`config.mk`:
```
export PLATFORM = ihp-sg13g2
export DESIGN_NAME = mskaes_serial_fsm_flat
export DESIGN_NICKNAME = d
export VERILOG_FILES = /design/src/rtl/mskaes_serial_fsm_if.sv /design/src/rtl/mskaes_serial_fsm.sv /design/src/flat_wrapper.sv
export SDC_FILE = /design/constraint.sdc
export NUM_CORES = 1
export LEC_CHECK = 0
export BUFFER_PORTS_ARGS = -buffer_cell sg13g2_buf_2
export CAP_MARGIN = 5
export CORE_ASPECT_RATIO = 0.75
export CORE_MARGIN = 20
export CORE_UTILIZATION = 28
export CTS_BUF_LIST = sg13g2_buf_16
export DETAILED_ROUTE_END_ITERATION = 12
export PLACE_DENSITY = 0.5
export SLEW_MARGIN = 20
export SYNTH_ARGS = -nofsm -noshare
export SYNTH_HDL_FRONTEND = slang
export SYNTH_SLANG_ARGS = --single-unit
```
`constraint.sdc`:
```
create_clock -name clk -period 3.03 [get_ports clk]
set_input_delay 0.606 -clock clk [delete_from_list [all_inputs] [get_ports clk]]
set_output_delay 0.606 -clock clk [all_outputs]
set_load 0.01 [all_outputs]
```
`src/rtl/mskaes_serial_fsm_if.sv`:
```
// Control bundle between the masked serial AES controller and its surroundings.
// Handshake rules: the input side uses valid_in/in_ready. valid_in stays asserted
// until a run has been accepted, and in_ready is registered so it never follows
// a same-cycle input. The output side uses cipher_valid/out_ready. cipher_valid stays
// asserted until a cycle in which out_ready is high, and the result is fetched in
// that cycle. rnd_valid qualifies the fresh mask randomness for the current cycle.
interface mskaes_serial_fsm_if;
  logic       valid_in;
  logic       in_ready;
  logic       out_ready;
  logic       cipher_valid;
  logic       busy;
  logic       abort;
  logic       rnd_valid;
  logic       pre_need_rnd;
  logic       pipe_en;
  logic       global_init;
  logic       state_enable;
  logic       state_init;
  logic       state_en_MC;
  logic       state_en_loop;
  logic       KH_init;
  logic       KH_enable;
  logic       KH_loop;
  logic       KH_add_from_sb;
  logic       rcon_rst;
  logic       rcon_update;
  logic       sbox_valid_in;
  logic       feed_sb_key;
  logic       enable_key_add;
  logic [3:0] round_idx;

  // Controller side
  modport master (
    input  valid_in, out_ready, abort, rnd_valid,
    output in_ready, cipher_valid, busy, pre_need_rnd, pipe_en,
           global_init, state_enable, state_init, state_en_MC, state_en_loop,
           KH_init, KH_enable, KH_loop, KH_add_from_sb,
           rcon_rst, rcon_update, sbox_valid_in, feed_sb_key, enable_key_add,
           round_idx
  );

  // Environment / datapath side
  modport slave (
    output valid_in, out_ready, abort, rnd_valid,
    input  in_ready, cipher_valid, busy, pre_need_rnd, pipe_en,
           global_init, state_enable, state_init, state_en_MC, state_en_loop,
           KH_init, KH_enable, KH_loop, KH_add_from_sb,
           rcon_rst, rcon_update, sbox_valid_in, feed_sb_key, enable_key_add,
           round_idx
  );
endinterface

```
`src/rtl/mskaes_serial_fsm.sv`:
```
// Control FSM for the masked, column-serial AES datapath. Each round streams
// the state through the Sbox (SERIAL_LAT cycles) and waits for the pipeline to
// drain (SBOX_LAT cycles). The key schedule runs in the same window. The whole
// core freezes while fresh randomness is missing, and an abort returns it to idle.
module mskaes_serial_fsm #(
  parameter int SERIAL_LAT = 4,
  parameter int SBOX_LAT   = 6,
  parameter int NR         = 10
) (
  input  logic                clk,
  input  logic                rst,
  mskaes_serial_fsm_if.master bus,
  output logic [2:0]          dbg_state
);

  localparam int RL = SBOX_LAT + SERIAL_LAT;

  typedef enum logic [2:0] {
    S_IDLE       = 3'd0,
    S_FIRST_SB_K = 3'd1,
    S_ROUND      = 3'd2,
    S_LAST_ROUND = 3'd3,
    S_AK_FINAL   = 3'd4
  } state_t;

  state_t     state_q, state_d;
  logic [4:0] cnt_q, cnt_d;
  logic [3:0] round_q, round_d;
  logic       in_ready_q, in_ready_d;
  logic       cv_q, cv_set;

  logic start, flush_ok;
  logic aksb, kexp_first, kexp, last_cyc, ak_last;

  logic pipe_en, pre_need_rnd;
  logic global_init, state_enable, state_init, state_en_MC, state_en_loop;
  logic kh_init, kh_enable, kh_loop, kh_add_from_sb;
  logic rcon_rst, rcon_update, sbox_valid_in, feed_sb_key, enable_key_add;

  // The datapath may be overwritten only when no result is waiting to be fetched
  // or when the result is being fetched in this cycle.
  assign flush_ok = ~cv_q | bus.out_ready;
  assign start    = bus.valid_in & flush_ok;

  // Position inside a round. The key expansion window starts when the first Sbox output is ready.
  assign aksb       = cnt_q < 5'(SERIAL_LAT);
  assign kexp_first = cnt_q == 5'(SBOX_LAT - 1);
  assign kexp       = (cnt_q >= 5'(SBOX_LAT - 1)) && (cnt_q < 5'(SBOX_LAT - 1 + SERIAL_LAT));
  assign last_cyc   = cnt_q == 5'(RL - 1);
  assign ak_last    = cnt_q == 5'(SERIAL_LAT - 1);

  // Next-state, counters and per-cycle datapath strobes
  always_comb begin
    state_d        = state_q;
    cnt_d          = cnt_q;
    round_d        = round_q;
    cv_set         = 1'b0;
    pipe_en        = 1'b1;
    pre_need_rnd   = 1'b0;
    global_init    = 1'b0;
    state_enable   = 1'b0;
    state_init     = 1'b0;
    state_en_MC    = 1'b0;
    state_en_loop  = 1'b0;
    kh_init        = 1'b0;
    kh_enable      = 1'b0;
    kh_loop        = 1'b0;
    kh_add_from_sb = 1'b0;
    rcon_rst       = 1'b0;
    rcon_update    = 1'b0;
    sbox_valid_in  = 1'b0;
    feed_sb_key    = 1'b0;
    enable_key_add = 1'b0;
    if (!rst) begin
      if (state_q == S_IDLE) begin
        pre_need_rnd = start;
        // Load or flush the holders whenever the output side is not blocked
        if (flush_ok) begin
          global_init  = 1'b1;
          state_init   = 1'b1;
          kh_init      = 1'b1;
          state_enable = 1'b1;
          kh_enable    = 1'b1;
        end
        if (start && bus.rnd_valid) begin
          rcon_rst = 1'b1;
          cnt_d    = '0;
          round_d  = '0;
          state_d  = S_FIRST_SB_K;
        end
      end else begin
        pre_need_rnd = 1'b1;
        if (bus.abort) begin
          state_d = S_IDLE;
        end else if (!bus.rnd_valid) begin
          pipe_en = 1'b0;
        end else begin
          unique case (state_q)
            S_FIRST_SB_K: begin
              sbox_valid_in = 1'b1;
              feed_sb_key   = 1'b1;
              cnt_d         = '0;
              state_d       = S_ROUND;
            end
            S_ROUND, S_LAST_ROUND: begin
              enable_key_add = aksb;
              state_en_loop  = aksb;
              kh_loop        = aksb;
              kh_add_from_sb = kexp_first & ~aksb;
              kh_enable      = aksb | kexp;
              state_enable   = ~kexp_first;
              state_en_MC    = (state_q == S_ROUND);
              sbox_valid_in  = aksb | (last_cyc & (state_q == S_ROUND));
              if (last_cyc) begin
                round_d = round_q + 4'd1;
                cnt_d   = '0;
                if (state_q == S_ROUND) begin
                  feed_sb_key = 1'b1;
                  rcon_update = 1'b1;
                  state_d     = (round_q == 4'(NR - 2)) ? S_LAST_ROUND : S_ROUND;
                end else begin
                  state_d = S_AK_FINAL;
                end
              end else begin
                cnt_d = cnt_q + 5'd1;
              end
            end
            S_AK_FINAL: begin
              enable_key_add = 1'b1;
              state_en_loop  = 1'b1;
              kh_loop        = 1'b1;
              state_enable   = 1'b1;
              kh_enable      = 1'b1;
              if (ak_last) begin
                cv_set  = 1'b1;
                cnt_d   = '0;
                state_d = S_IDLE;
              end else begin
                cnt_d = cnt_q + 5'd1;
              end
            end
            default: state_d = S_IDLE;
          endcase
        end
      end
    end
  end

  // in_ready is re-armed in idle only, one cycle after the output side frees up
  always_comb begin
    in_ready_d = 1'b0;
    if (state_q == S_IDLE) in_ready_d = in_ready_q ? ~bus.valid_in : flush_ok;
  end

  // State, counters and registered handshake outputs
  always_ff @(posedge clk or posedge rst) begin
    if (rst) begin
      state_q    <= S_IDLE;
      cnt_q      <= '0;
      round_q    <= '0;
      in_ready_q <= 1'b1;
      cv_q       <= 1'b0;
    end else begin
      state_q    <= state_d;
      cnt_q      <= cnt_d;
      round_q    <= round_d;
      in_ready_q <= in_ready_d;
      if (cv_q && bus.out_ready) cv_q <= 1'b0;
      else if (cv_set)           cv_q <= 1'b1;
    end
  end

  // The key expansion window has to close inside one round, and the parameters must be legal
  param_check_a: assert property (@(posedge clk) disable iff (rst)
    (SBOX_LAT - 1 + SERIAL_LAT <= RL) && (SERIAL_LAT >= 1) && (SERIAL_LAT <= 8) &&
    (SBOX_LAT >= 2) && (SBOX_LAT <= 8) && (NR >= 2) && (NR <= 15));

  assign bus.in_ready       = in_ready_q;
  assign bus.cipher_valid   = cv_q;
  assign bus.busy           = (state_q != S_IDLE);
  assign bus.pre_need_rnd   = pre_need_rnd;
  assign bus.pipe_en        = pipe_en;
  assign bus.global_init    = global_init;
  assign bus.state_enable   = state_enable;
  assign bus.state_init     = state_init;
  assign bus.state_en_MC    = state_en_MC;
  assign bus.state_en_loop  = state_en_loop;
  assign bus.KH_init        = kh_init;
  assign bus.KH_enable      = kh_enable;
  assign bus.KH_loop        = kh_loop;
  assign bus.KH_add_from_sb = kh_add_from_sb;
  assign bus.rcon_rst       = rcon_rst;
  assign bus.rcon_update    = rcon_update;
  assign bus.sbox_valid_in  = sbox_valid_in;
  assign bus.feed_sb_key    = feed_sb_key;
  assign bus.enable_key_add = enable_key_add;
  assign bus.round_idx      = round_q;
  assign dbg_state          = state_q;

endmodule

```
`src/flat_wrapper.sv`:
```
// flat-port wrapper written by rule: the top's interface ports become plain ports
module mskaes_serial_fsm_flat 
#(
  parameter int SERIAL_LAT = 4,
  parameter int SBOX_LAT   = 6,
  parameter int NR         = 10
)
  (clk, rst, dbg_state, bus_valid_in, bus_out_ready, bus_abort, bus_rnd_valid, bus_in_ready, bus_cipher_valid, bus_busy, bus_pre_need_rnd, bus_pipe_en, bus_global_init, bus_state_enable, bus_state_init, bus_state_en_MC, bus_state_en_loop, bus_KH_init, bus_KH_enable, bus_KH_loop, bus_KH_add_from_sb, bus_rcon_rst, bus_rcon_update, bus_sbox_valid_in, bus_feed_sb_key, bus_enable_key_add, bus_round_idx);
  mskaes_serial_fsm_if bus_i ();
  input  logic clk;
  input  logic rst;
  output logic [2:0] dbg_state;
  input wire logic [$bits(bus_i.valid_in)-1:0] bus_valid_in;
  input wire logic [$bits(bus_i.out_ready)-1:0] bus_out_ready;
  input wire logic [$bits(bus_i.abort)-1:0] bus_abort;
  input wire logic [$bits(bus_i.rnd_valid)-1:0] bus_rnd_valid;
  output wire logic [$bits(bus_i.in_ready)-1:0] bus_in_ready;
  output wire logic [$bits(bus_i.cipher_valid)-1:0] bus_cipher_valid;
  output wire logic [$bits(bus_i.busy)-1:0] bus_busy;
  output wire logic [$bits(bus_i.pre_need_rnd)-1:0] bus_pre_need_rnd;
  output wire logic [$bits(bus_i.pipe_en)-1:0] bus_pipe_en;
  output wire logic [$bits(bus_i.global_init)-1:0] bus_global_init;
  output wire logic [$bits(bus_i.state_enable)-1:0] bus_state_enable;
  output wire logic [$bits(bus_i.state_init)-1:0] bus_state_init;
  output wire logic [$bits(bus_i.state_en_MC)-1:0] bus_state_en_MC;
  output wire logic [$bits(bus_i.state_en_loop)-1:0] bus_state_en_loop;
  output wire logic [$bits(bus_i.KH_init)-1:0] bus_KH_init;
  output wire logic [$bits(bus_i.KH_enable)-1:0] bus_KH_enable;
  output wire logic [$bits(bus_i.KH_loop)-1:0] bus_KH_loop;
  output wire logic [$bits(bus_i.KH_add_from_sb)-1:0] bus_KH_add_from_sb;
  output wire logic [$bits(bus_i.rcon_rst)-1:0] bus_rcon_rst;
  output wire logic [$bits(bus_i.rcon_update)-1:0] bus_rcon_update;
  output wire logic [$bits(bus_i.sbox_valid_in)-1:0] bus_sbox_valid_in;
  output wire logic [$bits(bus_i.feed_sb_key)-1:0] bus_feed_sb_key;
  output wire logic [$bits(bus_i.enable_key_add)-1:0] bus_enable_key_add;
  output wire logic [$bits(bus_i.round_idx)-1:0] bus_round_idx;
  assign bus_i.valid_in = bus_valid_in;
  assign bus_i.out_ready = bus_out_ready;
  assign bus_i.abort = bus_abort;
  assign bus_i.rnd_valid = bus_rnd_valid;
  assign bus_in_ready = bus_i.in_ready;
  assign bus_cipher_valid = bus_i.cipher_valid;
  assign bus_busy = bus_i.busy;
  assign bus_pre_need_rnd = bus_i.pre_need_rnd;
  assign bus_pipe_en = bus_i.pipe_en;
  assign bus_global_init = bus_i.global_init;
  assign bus_state_enable = bus_i.state_enable;
  assign bus_state_init = bus_i.state_init;
  assign bus_state_en_MC = bus_i.state_en_MC;
  assign bus_state_en_loop = bus_i.state_en_loop;
  assign bus_KH_init = bus_i.KH_init;
  assign bus_KH_enable = bus_i.KH_enable;
  assign bus_KH_loop = bus_i.KH_loop;
  assign bus_KH_add_from_sb = bus_i.KH_add_from_sb;
  assign bus_rcon_rst = bus_i.rcon_rst;
  assign bus_rcon_update = bus_i.rcon_update;
  assign bus_sbox_valid_in = bus_i.sbox_valid_in;
  assign bus_feed_sb_key = bus_i.feed_sb_key;
  assign bus_enable_key_add = bus_i.enable_key_add;
  assign bus_round_idx = bus_i.round_idx;
  mskaes_serial_fsm #(.SERIAL_LAT(SERIAL_LAT), .SBOX_LAT(SBOX_LAT), .NR(NR)) u_core (.clk(clk), .rst(rst), .bus(bus_i), .dbg_state(dbg_state));
endmodule
```
; ---- Yosys cells after proc, flatten, opt, wreduce, memory -nomap -nowiden
; Cells that the tools add are included.
[op_classes]
n_addsub = 2
order_cmp = 3
n_eq_ne = 12
mux = 86
bitwise_logic = 11
reduce_logical = 15
[op_table]
columns = cell, count
row1 = 1-bit 2-to-1 mux, 60
row2 = 5-bit 2-to-1 mux, 6
row3 = 4-bit 2-to-1 mux, 6
row4 = 3-bit 2-to-1 mux, 7
row5 = 5-bit one-hot mux with 3 select lines, 1
row6 = 1-bit one-hot mux with 2 select lines, 5
row7 = 5-bit AND reduction, 2
row8 = 3-bit one-hot mux with 3 select lines, 1
row9 = "4-bit by 2-bit != test with 1-bit output, second input constant", 2
row10 = 2-bit nonzero test, 4
row11 = "3-bit by 2-bit == test with 1-bit output, second input constant", 2
row12 = 6-bit AND reduction, 1
row13 = 3-bit nonzero test, 2
row14 = "5-bit by 1-bit adder with 5-bit output, second input constant", 1
row15 = "5-bit by 2-bit == test with 1-bit output, second input constant", 1
row16 = "5-bit by 3-bit == test with 1-bit output, second input constant", 1
row17 = "5-bit by 4-bit == test with 1-bit output, second input constant", 1
row18 = "5-bit by 3-bit greater-or-equal comparator with 1-bit output, second input constant", 1
row19 = "5-bit by 3-bit < comparator with 1-bit output, second input constant", 1
row20 = "5-bit by 4-bit < comparator with 1-bit output, second input constant", 1
row21 = 1-bit inverter, 5
row22 = "4-bit by 1-bit adder with 4-bit output, second input constant", 1
row23 = "4-bit == test, second input constant", 1
row24 = "2-bit by 1-bit != test with 1-bit output, second input constant", 2
row25 = 8 further kinds, 14
[word_totals]
regBits = 14
out_inout_bits = 26

; ---- Longest topological paths before layout
; Gate-level depths: netlist (run 1).
[logic_depth]
depth_word = 9
mapped_depth = 8
mapped_depth_nobuf = 6

; ---- Least setup slack after synthesis (run 1)
; No wires, ideal clock.
[synth_path]
path_type = input to output
from = input bus_rnd_valid
to = output bus_enable_key_add
t_arrival_ns = 1.249
required_ns = 2.424
path_slack_ns = 1.175
stages = 6
path_buffers = 1
cell_sequence = inv_1 -> nor3_2 -> nand2_1 -> or3_1 -> nand2_1 -> buf_1
[synth_via]
elab_chain_cells = 4
[synth_rtl]
columns = element, line_no
row1 = start: declaration, flat_wrapper.sv:16  ; input wire logic [$bits(bus_i.rnd_valid)-1:0] bus_rnd_valid;
row2 = 1-bit 2-to-1 mux (4 in a row), --
row3 = end: declaration, flat_wrapper.sv:35  ; output wire logic [$bits(bus_i.enable_key_add)-1:0] bus_enable_key_add;
; No other way between the ends.

; ---- Worst setup path after layout (run 1)
[layout_path]
from = input bus_rnd_valid
to = output bus_state_en_loop
[layout_via]
elab_chain_cells = 4
[layout_rtl]
columns = element, line_no
row1 = 1-bit 2-to-1 mux, mskaes_serial_fsm.sv:95  ; end else if (!bus.rnd_valid) begin
row2 = 1-bit 2-to-1 mux, mskaes_serial_fsm.sv:93  ; if (bus.abort) begin
row3 = 1-bit 2-to-1 mux, mskaes_serial_fsm.sv:75  ; if (state_q == S_IDLE) begin
row4 = 1-bit 2-to-1 mux, mskaes_serial_fsm.sv:74  ; if (!rst) begin
row5 = end: declaration, flat_wrapper.sv:26  ; output wire logic [$bits(bus_i.state_en_loop)-1:0] bus_state_en_loop;
; No other way between the ends.

==> flow_summary_export.csv, run 1 <==
group,metric,value,unit
status,outcome,"complete, no violations",
clock_tree,cts_tree,"done",
pwr,ir_drop,11.7,mV
yosys,netlist_area,1860,um2
clock_tree,h-tree-depth,1,
yosys,netlist.area_leader.share,36.9,%
drt,vias,1051,
floorplan,die_w,134,um
timing,fmax,0.483,GHz
floorplan,initial_core_util,30.9,%
timing,hold_viol_final,0,
clock_tree,clock-root-buffer,"buf_16",
clock_tree,cts_hold_buffers,0,
place,portBuffers,31,
drt,route.detailed.drc,0,
final_layout,drive_gt1_share,22.8,%
timing,drv_fanout,0,
final_layout,final_common_cell,"buf_2",
worst_hold_path,hold_path.class,"reg -> reg",
clock_tree,clock_latency,0.12,ns
clock_tree,numCtsBuffers,3,
floorplan,taps,0,
timing,fin_tns_setup,0,ns
yosys,muxShareOfSynthArea,1.95,%
grt,grt_max_degree,9,
timing,finalSetupViolCount,0,
drt,drt_pass1_iterations,4,
yosys,synth_area_leaders,"dfrbpq_1, o21ai_1, nor2_1",
yosys,synth_largest_area_cell,"dfrbpq_1",
pwr,p_per_area,398,nW/um2
yosys,synthSimpleGateAreaFrac,33.7,%
yosys,yosysSeqAreaShare,36.9,%
place,dpl.hpwl,3.55,mm
place,dpl.cell_count,168,
timing,relSlewSlack,77.0,%
drt,routed_wl,4.29,mm
worst_setup_path,cp.required,2.42,ns
grt,overflow,0,
final_layout,layout.nets,179,
timing,tightest_slew,0.576,ns
yosys,ys_types,27,
yosys,synth-xor-area-share,0,%
clock_tree,cts_resized,0,
final_layout,areaGrowthSynthToFinish,19.2,%
yosys,synth_comb_area_leader,"simple AND/OR/NAND/NOR gates",
grt,grt_first_pass_wirelength,6.93,mm
final_layout,layout_common_cells,"buf_2, o21ai_1, inv_1, nor2_1, dfrbpq_1",
pwr,p_leak,245,nW
worst_setup_path,worstSetupPathType,"in -> out",
clock_tree,clk_pin_slew_worst_paths,0.02,ns
drt,avgViaCountPerCell,6.15,
floorplan,dieArea,14800,um2
timing,clock_skew,0.000858,ns
grt,grt.total_usage,4.20,%
yosys,syn-num-nets,145,
timing,fin_crit_sh,68.3,%
yosys,yosys_register_bits,14,
yosys,synth-compound-area-share,18.2,%
place,globalplace.congestion,0.530,
yosys,postSynthCellCount,139,
clock_tree,cts.sinks,14,
worst_setup_path,arrival,1.46,ns
timing,period_minus_slack,2.07,ns
grt,first_global_vias,1125,
final_layout,final_cells,171,
drt,drtIter0Drc,57,
floorplan,coreArea,6010,um2
floorplan,fp-row-count,17,
worst_setup_path,cp-start-kind,"input port",
clock_tree,cts_setup_buffers,0,
clock_tree,cts_buffer_depth,2,
job,cap_violations,0,
grt,antenna_found_initial,0,
drt,wl_per_cell,25.1,um
worst_setup_path,worst_setup_path_end_kind,"primary output",
final_layout,diodes,0,
timing,rsz0062_at_grt,"false",
drt,antenna_left,0,
yosys,avgSynthCellArea,13.4,um2
floorplan,num_io_pins,32,
worst_setup_path,path_max_fanout,6,
yosys,ys.warnings.count,1,
floorplan,die_h,111,um
timing,drv_slew,0,
report_power, final:
| part | total [mW] | switching, mW | internal (mW) |
|---|---|---|---|
| Combinational | 0.320 | 0.186 | 0.134 |
| Clock | 0.196 | 0.0514 | 0.144 |
| Sequential | 0.366 | 0.0410 | 0.325 |
| Total | 0.882 | 0.279 | 0.603 |
critical path, stage by stage:
cell	delay [ns]
buf_2	0.08
inv_1	0.07
nor3_2	0.17
nand2_1	0.18
or3_1	0.19
nand2_1	0.07
buf_2	0.10
Yosys cell counts, drive strengths merged:
library cell  number
mux2               2
nand2b             8
nor2b              5
nand2             13
nand3b             2
nand4              1
buf                6
a221oi             2
or3                1
and2               1
and4               1
nor4               7
nor3               6
a22oi              4
a21o               1
nor2              14
a21oi              8
nand3              6
inv               15
o21ai             20
or2                2
dfrbpq            14
metal layers:
metal | track usage, % | vias to the layer above | wire length [um]
Metal1 | - | 558 | -
Metal2 | 9.33 | 491 | 1980
Metal3 | 7.65 | 2 | 2310
Metal4 | 0 | 0 | 7
Metal5 | 0 | - | 0
registers in the layout, indices dropped and copies added, names as in the netlist:
| signal | flops |
|---|---|
| u_core.bus.cipher_valid | 1 |
| u_core.bus.in_ready | 1 |
| u_core.bus.round_idx | 4 |
| u_core.cnt_q | 5 |
| u_core.dbg_state | 3 |
per-stage QoR:
| stage | hold WS (ns) | worst slack [ns] | area [um2] | utilization (%) | power, mW |
|---|---|---|---|---|---|
| after floorplan | 0.306 | 1.18 | 1860 | - | 0.593 |
| after global placement | 0.309 | 1.03 | 2080 | 34.6 | 0.687 |
| after detailed placement | 0.300 | 0.955 | 2080 | 34.6 | 0.692 |
| after CTS | 0.323 | 0.952 | 2220 | 36.9 | 0.892 |
| after global routing | 0.339 | 0.886 | 2220 | 36.9 | 0.942 |
| final | 0.320 | 0.960 | 2220 | 36.9 | 0.882 |
logic make-up (layout without fill, tap and decap cells):
logic type | Yosys count | count (layout)
buf+inv | 21 | 53
compound gates | 35 | 35
flops | 14 | 14
mux | 2 | 2
simple gates | 67 | 67
final cells by class:
cell class / instances / area (um2)
sequential: 14 / 686
inverter: 15 / 83.5
clock buffer: 3 / 136
multi-input combinational: 104 / 1000
fill: 413 / 3800
timing repair buffer: 35 / 310
final timing paths:
path / end / slack [ns] / cells after the start / from
worst max-delay path: bus_state_en_loop / 0.96 / 7 / bus_rnd_valid
worst min-delay path: u_core.bus.cipher_valid / 0.32 / 1 / u_core.bus.cipher_valid
worst max register to register: u_core.cnt_q[1] / 1.55 / 7 / u_core.dbg_state[2]
worst min register to register: u_core.bus.cipher_valid / 0.32 / 1 / u_core.bus.cipher_valid
max in group asynchronous: u_core.cnt_q[0] / 1.91 / 3 / rst
min in group asynchronous: u_core.bus.round_idx[1] / 0.89 / 2 / rst
Power figures use the tool's default switching activity.
==> inputs of run 2 (changes only) <==
--- a/config.mk
+++ b/config.mk
@@ -12,7 +12,7 @@
 export CORE_UTILIZATION = 28
 export CTS_BUF_LIST = sg13g2_buf_16
 export DETAILED_ROUTE_END_ITERATION = 12
-export PLACE_DENSITY = 0.5
+export PLACE_DENSITY = 0.52
 export SLEW_MARGIN = 20
 export SYNTH_ARGS = -nofsm -noshare
 export SYNTH_HDL_FRONTEND = slang
==> constraint.sdc (replaced) <==
create_clock -name clk -period 1.8 [get_ports clk]
set_input_delay 0.36 -clock clk [delete_from_list [all_inputs] [get_ports clk]]
set_output_delay 0.36 -clock clk [all_outputs]
set_load 0.01 [all_outputs]
==> run 2 against run 1 <==
Clock-buffer cell count is the same. Non-clock buffer count is the same. First-iteration DRC count is the same. Largest cell class unchanged.
==> flow_summary_export.csv, run 2 (synthesis results as in run 1) <==
group,metric,value,unit
clock_tree,numCtsBuffers,3,
worst_setup_path,path_max_fanout,6,
worst_setup_path,critPathTopFamily,"simple AND/OR/NAND/NOR gates",
drt,drtIter0Drc,57,
floorplan,coreArea,6010,um2
clock_tree,clock-root-buffer,"buf_16",
place,portBuffers,31,
drt,antenna_left,0,
timing,drv_slew,0,
timing,period_minus_slack,1.60,ns
final_layout,layout_common_cells,"buf_2, o21ai_1, inv_1, nor2_1, dfrbpq_1",
timing,fin_ws,0.203,ns
final_layout,areaGrowthSynthToFinish,19.2,%
clock_tree,clock_latency,0.12,ns
drt,route.detailed.drc,0,
drt,drt_pass1_iterations,4,
clock_tree,h-tree-depth,1,
worst_setup_path,cp-start-kind,"input port",
clock_tree,clk_pin_slew_worst_paths,0.02,ns
timing,finalSetupViolCount,0,
pwr,ir_drop,1.66,mV
worst_setup_path,cp.required,1.44,ns
grt,antenna_found_initial,0,
final_layout,layout.nets,179,
final_layout,drive_gt1_share,22.8,%
timing,holdWs,0.321,ns
clock_tree,cts_setup_buffers,0,
final_layout,largest_reg_flops,5,
drt,vias,1050,
clock_tree,cts.sinks,14,
timing,clock_skew,0.000475,ns
grt,first_global_vias,1120,
status,outcome,"complete, no violations",
floorplan,taps,0,
final_layout,final_area,2220,um2
final_layout,regMostFlops,"u_core.cnt_q",
floorplan,dieArea,14800,um2
drt,wl_per_cell,25.3,um
job,cap_violations,0,
worst_setup_path,cp_slowest_cell,"nor3_2",
timing,drv_fanout,0,
final_layout,utilization,36.9,%
drt,routed_wl,4.33,mm
grt,grt_first_pass_wirelength,6.97,mm
place,dpl.hpwl,3.59,mm
worst_setup_path,cp_cell_sequence,"buf_2 > inv_1 > nor3_2 > nand2_1 > or3_1 > nand2_1 > buf_2",
pwr,p_per_area,671,nW/um2
timing,fin_tns_setup,0,ns
floorplan,initial_core_util,30.9,%
worst_setup_path,rrSetupSlack,0.42,ns
timing,tightest_slew,0.518,ns
worst_setup_path,critPathMaxStageDelay,0.18,ns
pwr,total_power,1.49,mW
worst_hold_path,hold_path.class,"reg -> reg",
worst_setup_path,worstSetupPathType,"in -> out",
timing,hold_viol_final,0,
timing,relSlewSlack,79.3,%
worst_setup_path,worst_setup_path_end_kind,"primary output",
worst_setup_path,arrival,1.24,ns
floorplan,fp-row-count,17,
grt,grt.total_usage,4.08,%
floorplan,die_h,111,um
worst_setup_path,path_buf_inv,3,
clock_tree,cts_hold_buffers,0,
grt,overflow,0,
final_layout,final_cells,171,
grt,grt_max_degree,9,
final_layout,diodes,0,
place,place_area,2080,um2
timing,fin_crit_sh,88.7,%
floorplan,num_io_pins,32,
final_layout,final_common_cell,"buf_2",
timing,fmax,0.626,GHz
clock_tree,cts_tree,"done",
clock_tree,cts_resized,0,
clock_tree,cts_buffer_depth,2,
timing,rsz0062_at_grt,"false",
floorplan,die_w,134,um
pwr,p_leak,247,nW
place,dpl.cell_count,168,
drt,avgViaCountPerCell,6.14,
place,dp_slack,0.227,ns
place,globalplace.congestion,0.533,
## run 2: cell counts in the layout (fill, tap and decap cells not counted)
No cell type changed its count.
## run 2: per-layer routing
| layer | track usage [%] | wire [um] |
|---|---|---|
| Metal2 | 9.23 | 2000 |
| Metal3 | 7.29 | 2310 |
| Metal4 | 0 | 25 |
| Metal5 | 0 | 0 |
## run 2: layout make-up
| class | instances | area, um2 |
|---|---|---|
| repair buffers | 35 | 310 |
| fillers | 401 | 3800 |
| flip-flops and latches | 14 | 686 |
| inverters | 15 | 83.5 |
| multi-input cells | 104 | 1000 |
| clock buffers | 3 | 136 |
## run 2: path summary, 6_finish.rpt
path	endpoint	from	cells after the start
worst max-delay path	bus_state_en_loop	bus_rnd_valid	7
worst min-delay path	u_core.bus.cipher_valid	u_core.bus.cipher_valid	1
worst max register to register	u_core.cnt_q[3]	u_core.dbg_state[1]	5
worst min register to register	u_core.bus.cipher_valid	u_core.bus.cipher_valid	1
max in group asynchronous	u_core.cnt_q[4]	rst	4
min in group asynchronous	u_core.dbg_state[2]	rst	2
## run 2: report_power, final
part	switching [mW]	internal [mW]
registers	0.0728	0.548
clock network	0.0860	0.243
logic	0.313	0.225
total	0.472	1.02
